This design was run with modified .lib files in place of the original ASAP7 PDK's. Gate delays, capacitances and power were changed (see the excerpt below), so these are not the results of the original ASAP7. The PDK's .lef, .gds and wire RC files are unchanged.

$ cat src/rtl/gng_smul_pipe.sv
// gng_smul_pipe: pipelined signed multiplier with round-half-up rescale,
// overflow flag and saturating overflow counter. Optional: GNG_SMUL_SAT_EN.
module gng_smul_pipe #(
    parameter int A_W   = 16,
    parameter int B_W   = 18,
    parameter int LAT   = 3,
    parameter int SHIFT = 0,
    parameter int OUT_W = 34
) (
    input  logic                    clk,
    input  logic                    rstn,
    input  logic                    ce,
    input  logic                    valid_in,
    input  logic signed [A_W-1:0]   a,
    input  logic signed [B_W-1:0]   b,
    input  logic                    clr_cnt,
    output logic                    valid_out,
    output logic signed [OUT_W-1:0] p,
    output logic                    ovf,
    output logic [15:0]             ovf_cnt
);

    localparam int PW  = A_W + B_W;
    localparam int RW  = PW + 1;
    localparam int SH1 = (SHIFT > 0) ? SHIFT - 1 : 0;
    localparam logic signed [RW-1:0] RND =
        (SHIFT > 0) ? (RW'(1) << SH1) : '0;
`ifdef GNG_SMUL_SAT_EN
    localparam logic signed [OUT_W-1:0] PMAX = {1'b0, {(OUT_W-1){1'b1}}};
    localparam logic signed [OUT_W-1:0] PMIN = {1'b1, {(OUT_W-1){1'b0}}};
`endif

    logic signed [A_W-1:0]   a_q;
    logic signed [B_W-1:0]   b_q;
    logic                    v1;
    logic signed [PW-1:0]    prod_c;
    logic signed [PW-1:0]    pre;
    logic                    pre_v;
    logic signed [RW-1:0]    ext;
    logic signed [RW-1:0]    sum;
    logic signed [RW-1:0]    r;
    logic [RW-OUT_W:0]       hi;
    logic                    fits;
    logic signed [OUT_W-1:0] p_n;

    // Stage 1: operand and valid capture
    always_ff @(posedge clk or negedge rstn) begin
        if (!rstn) begin
            a_q <= '0;
            b_q <= '0;
            v1  <= 1'b0;
        end else if (ce) begin
            a_q <= a;
            b_q <= b;
            v1  <= valid_in;
        end
    end

    assign prod_c = PW'(a_q) * PW'(b_q);

    generate
        if (LAT == 2) begin : g_l2
            assign pre   = prod_c;
            assign pre_v = v1;
        end else begin : g_ln
            logic signed [PW-1:0] pd [LAT-2];
            logic [LAT-3:0]       pv;

            // Stage 2 product register followed by plain delay stages
            always_ff @(posedge clk or negedge rstn) begin
                if (!rstn) begin
                    for (int i = 0; i < LAT - 2; i++) pd[i] <= '0;
                    pv <= '0;
                end else if (ce) begin
                    pd[0] <= prod_c;
                    pv[0] <= v1;
                    for (int i = 1; i < LAT - 2; i++) begin
                        pd[i] <= pd[i-1];
                        pv[i] <= pv[i-1];
                    end
                end
            end

            assign pre   = pd[LAT-3];
            assign pre_v = pv[LAT-3];
        end
    endgenerate

    // One extra bit keeps the rounding add from wrapping
    assign ext  = {pre[PW-1], pre};
    assign sum  = ext + RND;
    assign r    = sum >>> SHIFT;
    assign hi   = r[RW-1:OUT_W-1];
    assign fits = (&hi) | ~(|hi);

    // Narrowed result: wrap by default, clamp when saturation is built in
    always_comb begin
        p_n = r[OUT_W-1:0];
`ifdef GNG_SMUL_SAT_EN
        if (!fits) p_n = r[RW-1] ? PMIN : PMAX;
`endif
    end

    // Final stage: one-cycle result strobe, p holds while stalled
    always_ff @(posedge clk or negedge rstn) begin
        if (!rstn) begin
            valid_out <= 1'b0;
            ovf       <= 1'b0;
            p         <= '0;
        end else begin
            valid_out <= ce & pre_v;
            ovf       <= ce & pre_v & ~fits;
            if (ce) p <= p_n;
        end
    end

    // Saturating overflow counter, clear wins over increment
    always_ff @(posedge clk or negedge rstn) begin
        if (!rstn) begin
            ovf_cnt <= '0;
        end else if (clr_cnt) begin
            ovf_cnt <= '0;
        end else if (valid_out && ovf && !(&ovf_cnt)) begin
            ovf_cnt <= ovf_cnt + 16'd1;
        end
    end

endmodule

$ cat config.mk
export PLATFORM = asap7
export DESIGN_NAME = gng_smul_pipe
export DESIGN_NICKNAME = d
export VERILOG_FILES = /design/src/rtl/gng_smul_pipe.sv
export SDC_FILE = /design/constraint.sdc
export NUM_CORES = 1
export LEC_CHECK = 0
export BUFFER_PORTS_ARGS = -buffer_cell BUFx4_ASAP7_75t_R
export CELL_PAD_IN_SITES_DETAIL_PLACEMENT = 0
export CELL_PAD_IN_SITES_GLOBAL_PLACEMENT = 1
export CORE_ASPECT_RATIO = 1.5
export CORE_MARGIN = 2
export CORE_UTILIZATION = 50
export CORNER = TC
export DETAILED_ROUTE_END_ITERATION = 16
export PLACE_DENSITY_LB_ADDON = 0.1
export SLEW_MARGIN = 30
export SYNTH_ARGS = -nofsm -noshare
export SYNTH_HDL_FRONTEND = slang
export SYNTH_SLANG_ARGS = --single-unit
export TC_NLDM_LIB_FILES = /design/modified/asap7sc7p5t_AO_RVT_TT_nldm_211120.lib /design/modified/asap7sc7p5t_INVBUF_RVT_TT_nldm_220122.lib /design/modified/asap7sc7p5t_OA_RVT_TT_nldm_211120.lib /design/modified/asap7sc7p5t_SIMPLE_RVT_TT_nldm_211120.lib /design/modified/asap7sc7p5t_SEQ_RVT_TT_nldm_220123.lib
$ cat constraint.sdc
# times in ps, capacitances in fF
create_clock -name clk -period 700 [get_ports clk]
set_input_delay 35 -clock clk [delete_from_list [all_inputs] [get_ports clk]]
set_output_delay 35 -clock clk [all_outputs]
set_load 2 [all_outputs]
$ cat asap7_excerpts/config.mk
# Some lines of asap7/config.mk
# A value set with ?= is a default, which the design's own settings replace.
export DONT_USE_CELLS          = *x1p*_ASAP7* *xp*_ASAP7*
export DONT_USE_CELLS          += SDF* ICG*
export IO_PLACER_H             ?= M4
export IO_PLACER_V             ?= M5
export MIN_ROUTING_LAYER       ?= M2
export MIN_CLK_ROUTING_LAYER   ?= M4
export MAX_ROUTING_LAYER       ?= M7
$ cat asap7_excerpts/tech.lef
# Some lines of asap7/lef/asap7_tech_1x_201209.lef
LAYER M1
  TYPE ROUTING ;
  DIRECTION VERTICAL ;
  PITCH 0.036 ;
  WIDTH 0.018 ;
END M1
LAYER M2
  TYPE ROUTING ;
  DIRECTION HORIZONTAL ;
  WIDTH 0.018 ;
  PITCH 0.045 0.036 ;
END M2
LAYER M3
  TYPE ROUTING ;
  DIRECTION VERTICAL ;
  PITCH 0.036 ;
  WIDTH 0.018 ;
END M3
LAYER M4
  TYPE ROUTING ;
  DIRECTION HORIZONTAL ;
  PITCH 0.048 ;
  WIDTH 0.024 ;
END M4
LAYER M5
  TYPE ROUTING ;
  DIRECTION VERTICAL ;
  PITCH 0.048 ;
  WIDTH 0.024 ;
END M5
LAYER M6
  TYPE ROUTING ;
  DIRECTION HORIZONTAL ;
  PITCH 0.064 ;
  WIDTH 0.032 ;
END M6
LAYER M7
  TYPE ROUTING ;
  DIRECTION VERTICAL ;
  PITCH 0.064 ;
  WIDTH 0.032 ;
  TYPE ROUTING ;
  DIRECTION VERTICAL ;
END M7
# Some lines of asap7/lef/asap7sc7p5t_28_R_1x_220121a.lef
SITE asap7sc7p5t
  CLASS CORE ;
  SIZE 0.054 BY 0.270 ;
END asap7sc7p5t
$ cat asap7_excerpts/setRC.tcl
# Some lines of asap7/setRC.tcl
# kohm/um and fF/um, for estimates until the routed wires are extracted.
set_layer_rc -layer M2 -resistance 4.62311E-02 -capacitance 1.84542E-01
set_layer_rc -layer M3 -resistance 3.63251E-02 -capacitance 1.53955E-01
set_layer_rc -layer M4 -resistance 2.03083E-02 -capacitance 1.89434E-01
set_layer_rc -layer M5 -resistance 1.93005E-02 -capacitance 1.71593E-01
set_layer_rc -layer M6 -resistance 1.18619E-02 -capacitance 1.76146E-01
set_layer_rc -layer M7 -resistance 1.25311E-02 -capacitance 1.47030E-01
set_wire_rc -signal -resistance 3.23151E-02 -capacitance 1.73323E-01
set_wire_rc -clock -resistance 5.13971E-02 -capacitance 1.44549E-01
$ cat asap7_excerpts/modified/cells.lib
/* Modified .lib (not the original ASAP7 values) */
/* An excerpt, not the whole library; the values are the modified ones that the flow read. It holds,
   for a selection of cell families, the type with the most instances after synthesis (run 1). Some
   cells of the worst setup path after layout (run 1) are included. Some of that path's arcs have
   their delay table, with only the index points near the path's slews and loads. Of an arc's
   conditions, only those that set its delay on the path are kept. The other tables are samples, cut
   to their first index points. All files have the units and conditions of the first. Other cells,
   attributes and tables are omitted. */
/* /design/modified/asap7sc7p5t_AO_RVT_TT_nldm_211120.lib (modified) */
library (asap7sc7p5t_AO_RVT_TT_nldm_211120) {
  delay_model : table_lookup;
  capacitive_load_unit (1,ff);
  leakage_power_unit : "1pW";
  time_unit : "1ps";
  voltage_unit : "1V";
  input_threshold_pct_fall : 50;
  input_threshold_pct_rise : 50;
  nom_voltage : 0.7;
  output_threshold_pct_fall : 50;
  output_threshold_pct_rise : 50;
  slew_lower_threshold_pct_fall : 10;
  slew_lower_threshold_pct_rise : 10;
  slew_upper_threshold_pct_fall : 90;
  slew_upper_threshold_pct_rise : 90;
  lu_table_template (delay_template_7x7_x1) {
    variable_1 : input_net_transition;
    variable_2 : total_output_net_capacitance;
  }
  cell (AO21x1_ASAP7_75t_R) {
    area : 0.08748;
    leakage_power () {
      value : 116.48;
    }
    pin (Y) {
      direction : output;
      function : "(A1 * A2) + (B)";
    }
    pin (A1) {
      direction : input;
      capacitance : 0.550465;
    }
    pin (A2) {
      direction : input;
      capacitance : 0.56432;
    }
    pin (B) {
      direction : input;
      capacitance : 0.56503;
    }
  }
  cell (AOI21x1_ASAP7_75t_R) {
    area : 0.11664;
    pin (Y) {
      direction : output;
      function : "(!A1 * !B) + (!A2 * !B)";
      timing () {
        related_pin : "A1";
        timing_sense : negative_unate;
        timing_type : combinational;
        cell_rise (delay_template_7x7_x1) {
          index_1 ("5, 10, 20");
          index_2 ("11.52, 23.04");
          values ( \
            "32.1954, 59.8092", \
            "33.0707, 60.7175", \
            "34.7507, 62.3379" \
          );
        }
      }
    }
    pin (A1) {
      direction : input;
      capacitance : 1.10139;
    }
    pin (A2) {
      direction : input;
      capacitance : 0.953656;
    }
    pin (B) {
      direction : input;
      capacitance : 1.12303;
    }
  }
}
/* /design/modified/asap7sc7p5t_INVBUF_RVT_TT_nldm_220122.lib (modified) */
library (asap7sc7p5t_INVBUF_RVT_TT_nldm_211120) {
  lu_table_template (delay_template_7x7_x1) {
    variable_1 : input_net_transition;
    variable_2 : total_output_net_capacitance;
  }
  cell (BUFx2_ASAP7_75t_R) {
    area : 0.0729;
    leakage_power () {
      value : 117.326;
    }
    pin (Y) {
      direction : output;
      function : "A";
    }
    pin (A) {
      direction : input;
      capacitance : 0.475508;
    }
  }
  cell (BUFx3_ASAP7_75t_R) {
    area : 0.08748;
    pin (Y) {
      direction : output;
      function : "A";
      timing () {
        related_pin : "A";
        timing_sense : positive_unate;
        timing_type : combinational;
        cell_fall (delay_template_7x7_x1) {
          index_1 ("10, 20");
          index_2 ("5.76, 11.52");
          values ( \
            "14.8374, 18.9077", \
            "17.0634, 21.0304" \
          );
        }
      }
    }
    pin (A) {
      direction : input;
      capacitance : 0.560335;
    }
  }
  cell (INVx1_ASAP7_75t_R) {
    area : 0.04374;
    leakage_power () {
      value : 84.9236;
    }
    pin (Y) {
      direction : output;
      function : "!A";
      timing () {
        related_pin : "A";
        timing_sense : negative_unate;
        timing_type : combinational;
        cell_rise (delay_template_7x7_x1) {
          index_1 ("5, 10");
          index_2 ("1.44, 2.88");
          values ( \
            "6.69205, 10.5913", \
            "7.89881, 11.7728" \
          );
        }
      }
    }
    pin (A) {
      direction : input;
      capacitance : 0.737714;
    }
  }
}
/* /design/modified/asap7sc7p5t_OA_RVT_TT_nldm_211120.lib (modified) */
library (asap7sc7p5t_OA_RVT_TT_nldm_211120) {
  lu_table_template (delay_template_7x7_x1) {
    variable_1 : input_net_transition;
    variable_2 : total_output_net_capacitance;
  }
  cell (OA21x2_ASAP7_75t_R) {
    area : 0.10206;
    leakage_power () {
      value : 256.064;
    }
    pin (Y) {
      direction : output;
      function : "(A1 * B) + (A2 * B)";
      timing () {
        related_pin : "A2";
        timing_sense : positive_unate;
        timing_type : combinational;
        cell_rise (delay_template_7x7_x1) {
          index_1 ("10, 20");
          index_2 ("1.44, 2.88, 5.76");
          values ( \
            "17.3475, 20.2498, 25.2742", \
            "19.8144, 22.7432, 27.7627" \
          );
        }
      }
    }
    pin (A1) {
      direction : input;
      capacitance : 0.63234;
    }
    pin (A2) {
      direction : input;
      capacitance : 0.666776;
    }
    pin (B) {
      direction : input;
      capacitance : 0.652826;
    }
  }
}
/* /design/modified/asap7sc7p5t_SIMPLE_RVT_TT_nldm_211120.lib (modified) */
library (asap7sc7p5t_SIMPLE_RVT_TT_nldm_211120) {
  lu_table_template (delay_template_7x7_x1) {
    variable_1 : input_net_transition;
    variable_2 : total_output_net_capacitance;
  }
  power_lut_template (power_template_7x7_x1) {
    variable_1 : input_transition_time;
    variable_2 : total_output_net_capacitance;
  }
  cell (AND2x2_ASAP7_75t_R) {
    area : 0.08748;
    leakage_power () {
      value : 226.177;
    }
    pin (Y) {
      direction : output;
      function : "(A * B)";
    }
    pin (A) {
      direction : input;
      capacitance : 0.468826;
    }
    pin (B) {
      direction : input;
      capacitance : 0.510532;
    }
  }
  cell (AND3x1_ASAP7_75t_R) {
    area : 0.08748;
    pin (Y) {
      direction : output;
      function : "(A * B * C)";
      timing () {
        related_pin : "A";
        timing_sense : positive_unate;
        timing_type : combinational;
        cell_fall (delay_template_7x7_x1) {
          index_1 ("10, 20, 40");
          index_2 ("0.72, 1.44");
          values ( \
            "9.69376, 11.3386", \
            "11.7497, 13.4088", \
            "14.5929, 16.3276" \
          );
        }
      }
    }
    pin (A) {
      direction : input;
      capacitance : 0.572062;
    }
    pin (B) {
      direction : input;
      capacitance : 0.536425;
    }
    pin (C) {
      direction : input;
      capacitance : 0.535721;
    }
  }
  cell (FAx1_ASAP7_75t_R) {
    area : 0.20412;
    leakage_power () {
      value : 180.361;
    }
    pin (CON) {
      direction : output;
      function : "(!A * !B) + (!A * !CI) + (!B * !CI)";
      internal_power () {
        related_pin : "CI";
        when : "(!A * B)";
        rise_power (power_template_7x7_x1) {
          index_1 ("5, 10, 20");
          index_2 ("0.72, 1.44, 2.88");
          values ( \
            "0.341268, 0.342593, 0.343848", \
            "0.338854, 0.34002, 0.341564", \
            "0.331488, 0.335026, 0.337214" \
          );
        }
      }
    }
    pin (SN) {
      direction : output;
      function : "(A * B * !CI) + (A * !B * CI) + (!A * B * CI) + (!A * !B * !CI)";
      timing () {
        related_pin : "A";
        timing_sense : non_unate;
        timing_type : combinational;
        cell_rise (delay_template_7x7_x1) {
          index_1 ("10, 20");
          index_2 ("1.44, 2.88");
          values ( \
            "28.0886, 42.6409", \
            "29.4794, 44.0925" \
          );
        }
      }
    }
    pin (A) {
      direction : input;
      capacitance : 2.0462;
    }
    pin (B) {
      direction : input;
      capacitance : 2.23632;
    }
    pin (CI) {
      direction : input;
      capacitance : 1.6738;
    }
  }
  cell (NAND2x1_ASAP7_75t_R) {
    area : 0.08748;
    leakage_power () {
      value : 73.9008;
    }
    pin (Y) {
      direction : output;
      function : "(!A) + (!B)";
      timing () {
        related_pin : "B";
        timing_sense : negative_unate;
        timing_type : combinational;
        cell_fall (delay_template_7x7_x1) {
          index_1 ("10, 20");
          index_2 ("1.44, 2.88");
          values ( \
            "6.06195, 8.50455", \
            "7.73419, 10.47" \
          );
        }
      }
    }
    pin (A) {
      direction : input;
      capacitance : 0.930772;
    }
    pin (B) {
      direction : input;
      capacitance : 0.930911;
    }
  }
  cell (NOR2x1_ASAP7_75t_R) {
    area : 0.08748;
    leakage_power () {
      value : 139.507;
    }
    pin (Y) {
      direction : output;
      function : "(!A * !B)";
      timing () {
        related_pin : "A";
        timing_sense : negative_unate;
        timing_type : combinational;
        cell_rise (delay_template_7x7_x1) {
          index_1 ("5, 10");
          index_2 ("0.72, 1.44, 2.88");
          values ( \
            "6.7422, 8.78036, 12.7955", \
            "7.83449, 9.88874, 13.9248" \
          );
        }
      }
      internal_power () {
        related_pin : "B";
        rise_power (power_template_7x7_x1) {
          index_1 ("5, 10, 20");
          index_2 ("0.72, 1.44");
          values ( \
            "0.25317, 0.258132", \
            "0.245144, 0.252778", \
            "0.239632, 0.243701" \
          );
        }
      }
    }
    pin (A) {
      direction : input;
      capacitance : 1.02139;
    }
    pin (B) {
      direction : input;
      capacitance : 1.03752;
    }
  }
  cell (OR2x2_ASAP7_75t_R) {
    area : 0.08748;
    leakage_power () {
      value : 247.807;
    }
    pin (Y) {
      direction : output;
      function : "(A) + (B)";
      timing () {
        related_pin : "A";
        timing_sense : positive_unate;
        timing_type : combinational;
        cell_rise (delay_template_7x7_x1) {
          index_1 ("5, 10, 20");
          index_2 ("1.44, 2.88");
          values ( \
            "13.27, 15.6897", \
            "14.5353, 16.9664", \
            "16.9504, 19.3501" \
          );
        }
      }
    }
    pin (A) {
      direction : input;
      capacitance : 0.618195;
    }
    pin (B) {
      direction : input;
      capacitance : 0.635332;
    }
  }
  cell (TIEHIx1_ASAP7_75t_R) {
    area : 0.04374;
    leakage_power () {
      value : 0.780381;
    }
    pin (H) {
      direction : output;
      function : "1";
    }
  }
  cell (XNOR2x2_ASAP7_75t_R) {
    area : 0.16038;
    leakage_power () {
      value : 312.229;
    }
    pin (Y) {
      direction : output;
      function : "(A * B) + (!A * !B)";
      timing () {
        related_pin : "A";
        timing_sense : negative_unate;
        timing_type : combinational;
        when : "!B";
        cell_rise (delay_template_7x7_x1) {
          index_1 ("40, 80");
          index_2 ("1.44, 2.88");
          values ( \
            "38.7506, 42.2318", \
            "44.7544, 48.2236" \
          );
        }
      }
    }
    pin (A) {
      direction : input;
      capacitance : 1.07965;
    }
    pin (B) {
      direction : input;
      capacitance : 1.04379;
    }
  }
}
/* /design/modified/asap7sc7p5t_SEQ_RVT_TT_nldm_220123.lib (modified) */
library (asap7sc7p5t_SEQ_RVT_TT_nldm_220123) {
  lu_table_template (delay_template_7x7) {
    variable_1 : input_net_transition;
    variable_2 : total_output_net_capacitance;
  }
  power_lut_template (passive_power_template_7x1) {
    variable_1 : input_transition_time;
  }
  cell (DFFASRHQNx1_ASAP7_75t_R) {
    area : 0.37908;
    leakage_power () {
      value : 343.38;
    }
    pin (QN) {
      direction : output;
      function : "IQN";
      timing () {
        related_pin : "CLK";
        timing_sense : non_unate;
        timing_type : rising_edge;
        cell_fall (delay_template_7x7) {
          index_1 ("10, 20");
          index_2 ("0.72, 1.44, 2.88");
          values ( \
            "48.0847, 53.2735, 61.3614", \
            "51.0728, 56.263, 64.3525" \
          );
        }
      }
    }
    pin (CLK) {
      direction : input;
      capacitance : 0.573995;
      internal_power () {
        when : "(!D * !RESETN * !SETN * !QN)";
        rise_power (passive_power_template_7x1) {
          index_1 ("5, 10, 20");
          values ( \
            "0.304396, 0.301083, 0.29552" \
          );
        }
      }
    }
    pin (D) {
      direction : input;
      capacitance : 0.696482;
    }
    pin (RESETN) {
      direction : input;
      capacitance : 0.91734;
    }
    pin (SETN) {
      direction : input;
      capacitance : 1.33852;
    }
    ff (IQN,IQNN) {
      clear : "!SETN";
      clocked_on : "CLK";
      next_state : "!D";
      preset : "!RESETN";
    }
  }
}
# results with the modified .lib
Cells and area after synthesis (run 1), for the excerpt's cell types

Instances and area:

| cell             | count | total area (sq um) |
|---|---|---|
| INVx1            | 463   | 20.252 |
| NOR2x1           | 296   | 25.894 |
| FAx1             | 257   | 52.459 |
| BUFx2            | 127   | 9.258 |
| DFFASRHQNx1      | 105   | 39.803 |
| OA21x2           | 91    | 9.287 |
| NAND2x1          | 81    | 7.086 |
| XNOR2x2          | 76    | 12.189 |
| OR2x2            | 61    | 5.336 |
| AO21x1           | 53    | 4.636 |
| AND2x2           | 49    | 4.287 |
| AND3x1           | 14    | 1.225 |
| AOI21x1          | 7     | 0.816 |
| BUFx3            | 2     | 0.175 |
| TIEHIx1          | 1     | 0.044 |
| other types (22) | 200   | 26.929 |
| all cells        | 1883  | 219.677 |

Worst setup path after layout (run 1), arc by arc

Loads are pin plus wire capacitance. Wire resistance can move a delay away from a plain table lookup.

Path kind: reg-to-reg
Clock arrival at the launching flip-flop: 34.8 ps

Arcs:

| cell        | pins      | edges        | input wire delay (ps) | slew at the input (ps) | fanout | load capacitance (fF) | arc delay (ps) |
|---|---|---|---|---|---|---|---|
| DFFASRHQNx1 | CLK to QN | rise to fall | 0.0                   | 14.0                   | 1      | 1.17                  | 52.5 |
| BUFx6f      | A to Y    | fall to fall | 0.1                   | 22.3                   | 23     | 28.12                 | 15.8 |
| XOR2x2      | B to Y    | fall to rise | 17.8                  | 59.1                   | 1      | 1.10                  | 49.0 |
| XNOR2x2     | B to Y    | rise to rise | 0.1                   | 12.5                   | 1      | 2.20                  | 27.7 |
| NAND2x1     | B to Y    | rise to fall | 0.8                   | 17.2                   | 2      | 1.75                  | 7.8 |
| BUFx3       | A to Y    | fall to fall | 0.2                   | 11.0                   | 10     | 10.90                 | 17.8 |
| AO21x1      | A1 to Y   | fall to fall | 0.9                   | 19.5                   | 1      | 1.13                  | 16.1 |
| AOI21x1     | A1 to Y   | fall to rise | 0.0                   | 8.2                    | 7      | 16.45                 | 43.2 |
| FAx1        | B to SN   | rise to fall | 2.7                   | 96.5                   | 3      | 4.10                  | 72.1 |
| XNOR2x2     | A to Y    | fall to rise | 0.5                   | 70.2                   | 1      | 1.23                  | 42.7 |
| XNOR2x2     | B to Y    | rise to fall | 0.1                   | 13.3                   | 1      | 1.10                  | 37.4 |
| XNOR2x2     | B to Y    | fall to rise | 0.1                   | 11.4                   | 1      | 1.24                  | 31.1 |
| XNOR2x2     | B to Y    | rise to fall | 0.1                   | 12.3                   | 1      | 2.19                  | 39.9 |
| FAx1        | A to SN   | fall to rise | 0.2                   | 15.6                   | 2      | 2.05                  | 34.8 |
| XNOR2x2     | B to Y    | rise to fall | 0.2                   | 39.4                   | 2      | 1.76                  | 45.0 |
| AND3x1      | A to Y    | fall to fall | 0.1                   | 13.9                   | 1      | 0.75                  | 10.6 |
| INVx1       | A to Y    | fall to rise | 0.0                   | 5.3                    | 2      | 2.01                  | 8.2 |
| OA21x2      | A2 to Y   | rise to rise | 0.2                   | 14.0                   | 1      | 0.65                  | 16.7 |
| OA31x2      | B1 to Y   | rise to rise | 0.1                   | 6.9                    | 1      | 1.71                  | 23.1 |
| XNOR2x1     | B to Y    | rise to rise | 0.1                   | 11.6                   | 1      | 0.64                  | 21.7 |
| AO21x2      | A2 to Y   | rise to rise | 0.1                   | 16.8                   | 1      | 0.75                  | 13.7 |

Arrival time: 686.1 ps
Required time: 721.1 ps
Path slack: 35.0 ps

# results with the modified .lib
==> metrics.txt, run 1 <==
share of the synthesized area in the top cell type 23.88%; setup TNS 0 ps; # IOs 91; Crit Path Class reg -> reg; unrepaired setup endpoints after global routing no; Rel. slew slack 33.03%; pre-CTS setup slack 47.49 ps; Root Buffer BUFx8; WL M4 294 um; First DRT Iteration DRCs 386; HP Class in -> async; WL M3 2337 um; Yosys cell types 37; leading area contributor after synthesis FAx1; worst r2r src a_q[2]; YS warnings 1; flop-to-flop setup slack 35 ps; Num CTS Buffers 9; CTS Buffer Depth 2; final design utilization 55.00%; Post-CTS Resized 0; final WL 4362 um; worst skew pair latency 37 ps; Worst-path clk slew 18 ps; Layout Nets 2315; crit path launch a_q[2]; die width 21.11 um; FF-to-FF End g_ln.pd[33]; GRT Residual Overflow 0; Arr. time, crit path 686 ps; Site Rows 94; Post-CTS Setup Inserts 0; Die Y-Extent 29.67 um; Routed WL per cell 1.972 um; fill count 2533; Post-CTS Hold Fix Bufs 0; Reg2Reg Depth 20; ys async rst share 100.0%; Final setup violation count 0; Worst-Margin Slew 214.3 ps; Synth Flop Type DFFASRHQNx1; Post-Syn Instances 1883; crit share post-route 95.00%; DRT Pass-1 Iters 5; status finished, final reports clean; Sink Count 105; M2 wire length 1679 um; Initial Util 50.88%; ANT nets after route 0; final worst slack 34.99 ps; CTS tree built; flops & latches, synth 105; Final Hold Fails 0; Post-DP HPWL 3689 um; Crit Path Max Fanout 23; dominant cells by area after synthesis FAx1, DFFASRHQNx1, NOR2x1; synthesized area per cell 0.1167 um^2; Final Skew 3.833 ps; CP endpoint kind register; Tmin final 665.0 ps; DIE AREA 626.5 um^2; core area 431.7 um^2; Ant. Diodes 0; via count 14010; register area share after synthesis 18.12%; largest net degree at the start of global routing 106; Critical path destination g_ln.pd[33]; routed vias/inst 6.335; GPL Wtd Cong 0.5912; final hold slack 4.535 ps; Crit path required time 721 ps; Fmax 1.504 GHz; vias in the first global route 13420; H-tree depth 3; synthesized area 219.7 um^2; Worst Setup Start Kind register; max_cap viols 0; Post-route DRC 0; Max Slew Vio Count 0; first-pass GRT wire length 7098 um; GRT Total Usage 8.674%; PortBufs 72; share of cells above drive strength 1 27.87%; P&R area growth vs syn 8.084%
==> cells by family (layout without fill, tap and decap cells) <==
kind of cell / after synthesis / count (layout) / synth area share (%)
buffers and inverters: 593 / 614 / 13.58
XOR/XNOR: 146 / 146 / 10.70
adder cells (fa/ha/maj): 312 / 312 / 27.17
flip-flops: 105 / 105 / 18.12
AO/OA/AOI/OAI: 180 / 180 / 8.542
AND/OR/NAND/NOR: 545 / 545 / 21.86
other: 2 / 122 / 0.03982
==> cells in the mapped netlist (all sizes together) (7+ instances only) <==
cell	number
OR2	61
NAND2	81
OA211	9
NOR2	296
AOI21	7
MAJ	55
DFFASRHQN	105
OR3	28
INV	463
AND2	50
XOR2	65
AO21	54
AND3	14
FA	257
OAI21	8
BUF	130
OA21	91
XNOR2	81
OR4	11
==> state kept, by name (all words and copies together) (netlist names) <==
signal     cells
a_q           16
b_q           18
g_ln.pd       34
g_ln.pv        1
p             34
v1             1
valid_out      1
==> final cells by class <==
type | count | area [um^2] | share of cell area (%)
inverter | 463 | 20.25 | 8.529
timing repair buffer | 135 | 13.78 | 5.803
tie | 122 | 5.336 | 2.247
clock buffer | 10 | 1.779 | 0.7492
clock inverter | 6 | 1.050 | 0.4421
multi-input combinational | 1183 | 150.0 | 63.16
tap | 188 | 5.482 | 2.309
sequential | 105 | 39.80 | 16.76
==> placed cells by master, fill, tap and decap left out, types with 2 or more instances in the layout <==
master       instances
OR4x1               11
BUFx4               72
OA211x2              9
INVx6                2
DFFASRHQNx1        105
FAx1               257
NOR2x1             296
MAJx2               55
OR3x1               28
OAI21x1              8
TIELOx1             17
OA21x2              91
NAND2x1             81
AOI21x1              7
CKINVDCx8            2
TIEHIx1            105
BUFx6f               8
XOR2x2              64
XNOR2x1              5
INVx4                2
AO22x1               2
BUFx16f              2
AO21x1              53
INVx1              463
BUFx3               52
OR2x2               61
XNOR2x2             76
AND2x2              49
AND4x1               3
AO31x2               3
AND3x1              14
BUFx8                9
==> through the flow <==
stage	area, um^2	cells
floorplan	224.9	2003
global placement	233.9	2193
detailed placement	233.9	2193
CTS	236.7	2209
global route	237.4	2212
finish	237.4	2212
==> per-layer routing <==
layer | up-vias | global-route usage (%) | part of all wire, %
M7 | - | 0 | 0
M6 | 0 | 0 | 0
M5 | 0 | 1.309 | 1.1
M4 | 42 | 1.508 | 6.7
M3 | 601 | 18.81 | 54
M2 | 8349 | 20.26 | 38
M1 | 5021 | - | -
==> critical path, cell delays in order, from the launching register on <==
cell and delay [ps]:
DFFASRHQNx1 52, BUFx6f 16, XOR2x2 49, XNOR2x2 28
NAND2x1 8, BUFx3 18, AO21x1 16, AOI21x1 43
FAx1 72, XNOR2x2 43, XNOR2x2 37, XNOR2x2 31
XNOR2x2 40, FAx1 35, XNOR2x2 45, AND3x1 11
INVx1 8, OA21x2 17, OA31x2 23, XNOR2x1 22
AO21x2 14
==> worst min path at each step <==
stage                           from          to  slack [ps]  depth (start not counted)
final                           rstn        p[8]           5                          2
after floorplan                 rstn      a_q[0]          16                          0
after detailed placement  g_ln.pd[6]  g_ln.pd[6]          50                          1
after global placement    g_ln.pd[7]  g_ln.pd[7]          49                          1
after global routing            rstn        p[8]           4                          2
after CTS                       a[8]      a_q[8]           8                          2
Power of run 1 is left out: the tool's default activity adds up to more than one toggle a clock period on the data nets, which glitch-free logic cannot reach.
==> run 2: changes to the inputs <==
--- a/config.mk
+++ b/config.mk
@@ -14,6 +14,7 @@
 export CORNER = TC
 export DETAILED_ROUTE_END_ITERATION = 16
 export PLACE_DENSITY_LB_ADDON = 0.1
+export RECOVER_POWER = 50
 export SLEW_MARGIN = 30
 export SYNTH_ARGS = -nofsm -noshare
 export SYNTH_HDL_FRONTEND = slang
# results with the modified .lib
==> metrics.txt, run 2 (synthesis gave the netlist of run 1 again) <==
CTS Buffer Depth 2 (unchanged); vias in the first global route 13420 (unchanged); WL M4 297 um (+1.0%); Final Hold Fails 0 (unchanged); final WL 4363 um (about the same); share of cells above drive strength 1 27.87% (unchanged); M2 wire length 1675 um (-0.24%); Design Area, Final 236.9 um^2 (-0.23%); # IOs 91 (unchanged); DRT Pass-1 Iters 5 (unchanged); WL M3 2340 um (+0.13%); Crit path required time 721 ps (about the same); unrepaired setup endpoints after global routing no; Num CTS Buffers 9 (unchanged); Die Y-Extent 29.67 um (unchanged); Rel. slew slack 5.704% (-27 points); routed vias/inst 6.333 (about the same); Layout Nets 2315 (unchanged); Max Slew Vio Count 0 (unchanged); Worst-path clk slew 16 ps (-2 ps); Arr. time, crit path 686 ps (about the same); Post-DP HPWL 3689 um (unchanged); Sink Count 105 (unchanged); final non-filler cell total 2212 (unchanged); multi-input logic area 150.0 um^2 (unchanged); most common cell after layout, fill and taps aside INVx1; Worst Setup Start Kind register; status finished, final reports clean; Ant. Diodes 0 (unchanged); Final setup violation count 0 (unchanged); Initial Util 50.88% (unchanged); worst skew pair latency 37 ps (about the same); First DRT Iteration DRCs 389 (+0.78%); via count 14010 (-0.036%); Fmax 1.504 GHz (about the same); most frequent cells in the layout INVx1, NOR2x1, FAx1; first-pass GRT wire length 7098 um (unchanged); Routed WL per cell 1.972 um (about the same); DIE AREA 626.5 um^2 (unchanged); Crit Path Class reg -> reg; HP Class in -> reg; placed cell count 2193 (unchanged); Placed Instance Area 233.9 um^2 (unchanged); GPL Wtd Cong 0.5912 (unchanged); Regs by FF count g_ln.pd: 34 flops, p: 34 flops, b_q: 18 flops; Tmin final 665.1 ps (+0.07670 ps); Site Rows 94 (unchanged); crit share post-route 95.01% (about the same); die width 21.11 um (unchanged); ANT nets after route 0 (unchanged); Post-route DRC 0 (unchanged); Crit Path Max Fanout 23 (unchanged); P&R area growth vs syn 7.831%; max_cap viols 0 (unchanged); fill count 2537 (+0.16%); core area 431.7 um^2 (unchanged); Post-CTS Setup Inserts 0 (unchanged); GRT Residual Overflow 0 (unchanged); register area 39.80 um^2 (unchanged); Final Skew 3.835 ps (+0.001760 ps); CP endpoint kind register; CTS tree built; H-tree depth 3 (unchanged); Root Buffer BUFx8; setup TNS 0 ps (unchanged); GRT Total Usage 8.674% (unchanged); Worst-Margin Slew 301.7 ps (+87.43 ps); largest net degree at the start of global routing 106 (unchanged); PortBufs 72 (unchanged)
==> run 2: changes by cell type in the layout (fill, tap and decap cells not counted) <==
cell | before | now
BUFx16f | 2 | 0
BUFx2 | 1 | 5
BUFx4 | 72 | 70
==> run 2: path summary, 6_finish.rpt <==
check | to | depth (start not counted) | start | slack (ps)
setup / recovery | g_ln.pd[33] | 20 | a_q[2] | 35
hold / removal | b_q[15] | 2 | b[15] | 10
setup reg to reg | g_ln.pd[33] | 20 | a_q[2] | 35
hold reg to reg | g_ln.pd[6] | 1 | g_ln.pd[6] | 48
max in group asynchronous | g_ln.pd[27] | 3 | rstn | 572
min in group asynchronous | p[8] | 2 | rstn | 12
==> run 2: repair_timing <==
action                    CTS  global route
hold endpoints to repair    0             8
resized for setup           0             0
hold buffers                0             1
==> run 2: worst max-delay path, cell delays in order (launching register included) <==
cell	delay (ps)
DFFASRHQNx1	52
BUFx6f	16
XOR2x2	49
XNOR2x2	28
NAND2x1	8
BUFx3	18
AO21x1	16
AOI21x1	43
FAx1	72
XNOR2x2	43
XNOR2x2	37
XNOR2x2	31
XNOR2x2	40
FAx1	35
XNOR2x2	45
AND3x1	11
INVx1	8
OA21x2	17
OA31x2	23
XNOR2x1	22
AO21x2	14
==> run 2: through the flow <==
| stage | hold WS, ps | setup slack, ps | utilization, % |
|---|---|---|---|
| 2_1_floorplan | 16.17 | 40.06 | - |
| 3_3_place_gp | 49.01 | 53.35 | 54.18 |
| 3_5_place_dp | 49.77 | 47.49 | 54.18 |
| 4_1_cts | 7.829 | 42.29 | 54.83 |
| 5_1_grt | 7.346 | 20.82 | 54.87 |
| 6_report | 9.959 | 34.91 | 54.87 |
==> run 2: final cells by class <==
type / instances / area share (%)
clock buffers: 10 / 0.7509
clock inverters: 6 / 0.4432
inverters: 463 / 8.549
multi-input cells: 1183 / 63.30
flip-flops and latches: 105 / 16.80
well taps: 188 / 2.314
tie cells: 122 / 2.253
repair buffers: 135 / 5.583
==> run 2: per-layer routing <==
| layer | GRT usage (%) | up-vias | share of wire [%] |
|---|---|---|---|
| M3 | 18.81 | 585 | 54 |
| M2 | 20.26 | 8363 | 38 |
| M6 | 0 | 0 | 0 |
| M7 | 0 | - | 0 |
| M4 | 1.508 | 40 | 6.8 |
| M5 | 1.309 | 0 | 1.1 |
| M1 | - | 5020 | - |
Power of run 2 is left out for the same reason.
==> run 3: changes to the inputs <==
--- a/config.mk
+++ b/config.mk
@@ -13,7 +13,7 @@
 export CORE_UTILIZATION = 50
 export CORNER = TC
 export DETAILED_ROUTE_END_ITERATION = 16
-export PLACE_DENSITY_LB_ADDON = 0.1
+export PLACE_DENSITY = 0.94
 export RECOVER_POWER = 50
 export SLEW_MARGIN = 30
 export SYNTH_ARGS = -nofsm -noshare
# results with the modified .lib
==> metrics.txt, run 3 (synthesis gave the netlist of run 1 again) <==
Arr. time, crit path 675 ps (-11 ps); Routed WL per cell 1.884 um (-4.5%); final WL 4166 um (-4.5%); worst r2r src a_q[4]; Post-route DRC 0 (unchanged); Final Skew 5.921 ps (+2.086 ps); Crit Path Class reg -> reg; unrepaired setup endpoints after global routing no; Design Area, Final 236.8 um^2 (about the same); ANT nets after route 0 (unchanged); most common cell after layout, fill and taps aside INVx1; CP endpoint kind register; P&R area growth vs syn 7.779% (about the same); Worst Setup Start Kind register; Placed Instance Area 233.5 um^2 (-0.18%); GPL Wtd Cong 0.6074 (+2.7%); setup TNS 0 ps (unchanged); Worst-Margin Slew 284.5 ps (-17.29 ps); DIE AREA 626.5 um^2 (unchanged); crit path launch a_q[4]; vias in the first global route 13960 (+4.0%); Crit path required time 720 ps (about the same); Max Slew Vio Count 0 (unchanged); CP max stage cell DFFASRHQNx1; Layout Nets 2314 (-0.043%); Worst-path clk slew 17 ps (about the same); Die Y-Extent 29.67 um (unchanged); flop-to-flop setup slack 44 ps (+9 ps); worst skew pair latency 39 ps (+2 ps); first-pass GRT wire length 6984 um (-1.6%); share of cells above drive strength 1 27.88% (about the same); crit share post-route 93.68% (-1.3 points); # IOs 91 (unchanged); CTS tree built; Final setup violation count 0 (unchanged); largest net degree at the start of global routing 106 (unchanged); status finished, final reports clean; Rel. slew slack 11.11% (+5.4 points); Site Rows 94 (unchanged); most frequent cells in the layout INVx1, NOR2x1, FAx1; via count 14060 (+0.36%); critical-path cell list OR2x2 -> FAx1 -> FAx1 -> INVx1 -> FAx1 -> XOR2x2 -> FAx1 -> INVx1 -> FAx1 -> XNOR2x2 -> OA21x2 -> OR4x1 -> AO31x2 -> AO21x1 -> OR3x1 -> OA211x2 -> XNOR2x2 -> AO21x1; routed vias/inst 6.359 (+0.41%); Fmax 1.525 GHz (+1.4%); First DRT Iteration DRCs 361 (-7.2%); max_cap viols 0 (unchanged); Initial Util 50.88% (unchanged); Post-CTS Hold Fix Bufs 0 (unchanged); HP Class in -> async; Post-CTS Resized 0 (unchanged); GRT Residual Overflow 0 (unchanged); Ant. Diodes 0 (unchanged); Post-CTS Setup Inserts 0 (unchanged); PortBufs 72 (unchanged); Regs by FF count g_ln.pd: 34 flops, p: 34 flops, b_q: 18 flops; Tmin final 655.7 ps (-9.353 ps); GRT Total Usage 8.346% (-0.33 points); Post-DP HPWL 3506 um (-4.9%); DRT Pass-1 Iters 4 (-1); Root Buffer BUFx8; Sink Count 105 (unchanged); core area 431.7 um^2 (unchanged); die width 21.11 um (unchanged); most frequent CP cell FAx1; H-tree depth 3 (unchanged); crit-path max cell delay 82 ps (+10 ps); Crit Path Max Fanout 7 (-70%); CTS Buffer Depth 2 (unchanged); Num CTS Buffers 9 (unchanged); Final Hold Fails 0 (unchanged)
run 3: area by class of cell:
| type | count | area, um^2 |
|---|---|---|
| fillers | 2286 | 194.9 |
| multi-input cells | 1183 | 150.0 |
| flip-flops and latches | 105 | 39.80 |
| inverters | 463 | 20.27 |
| repair buffers | 134 | 12.93 |
| well taps | 188 | 5.482 |
| tie cells | 122 | 5.336 |
| clock buffers | 9 | 1.575 |
| clock inverters | 7 | 1.414 |
run 3: stage by stage:
step / hold WS (ps) / utilization (%) / std cells / setup slack (ps)
2_1_floorplan: 16.17 / - / 2003 / 40.06
3_3_place_gp: 49.14 / 54.08 / 2190 / 58.14
3_5_place_dp: 49.97 / 54.08 / 2190 / 48.52
4_1_cts: 8.834 / 54.77 / 2206 / 44.75
5_1_grt: 4.429 / 54.84 / 2211 / 29.28
6_report: 7.536 / 54.84 / 2211 / 44.26
run 3: worst paths after layout:
kind                               end  cells past startpoint
min reg2reg                 g_ln.pd[5]                      1
max reg2reg                g_ln.pd[32]                     18
min                             a_q[0]                      3
max                        g_ln.pd[32]                     18
min in group clk                a_q[9]                      2
max in group asynchronous  g_ln.pd[31]                      5
run 3: per-layer routing:
metal	GRT usage (%)	wire length [um]	vias up
M1	-	-	5016
M2	18.22	1346	8173
M3	19.10	2320	819
M4	1.563	445	51
M5	1.215	54	0
M6	0	0	0
M7	0	0	-
run 3: worst max-delay path, delay by kind of cell, from the launching register on:
family	cells	cell delay, ps
flops	1	82
compound gates	5	98
fa+ha+maj	5	216
xor+xnor	3	134
buf+inv	2	24
simple gates	3	81
Power of run 3 is left out for the same reason.
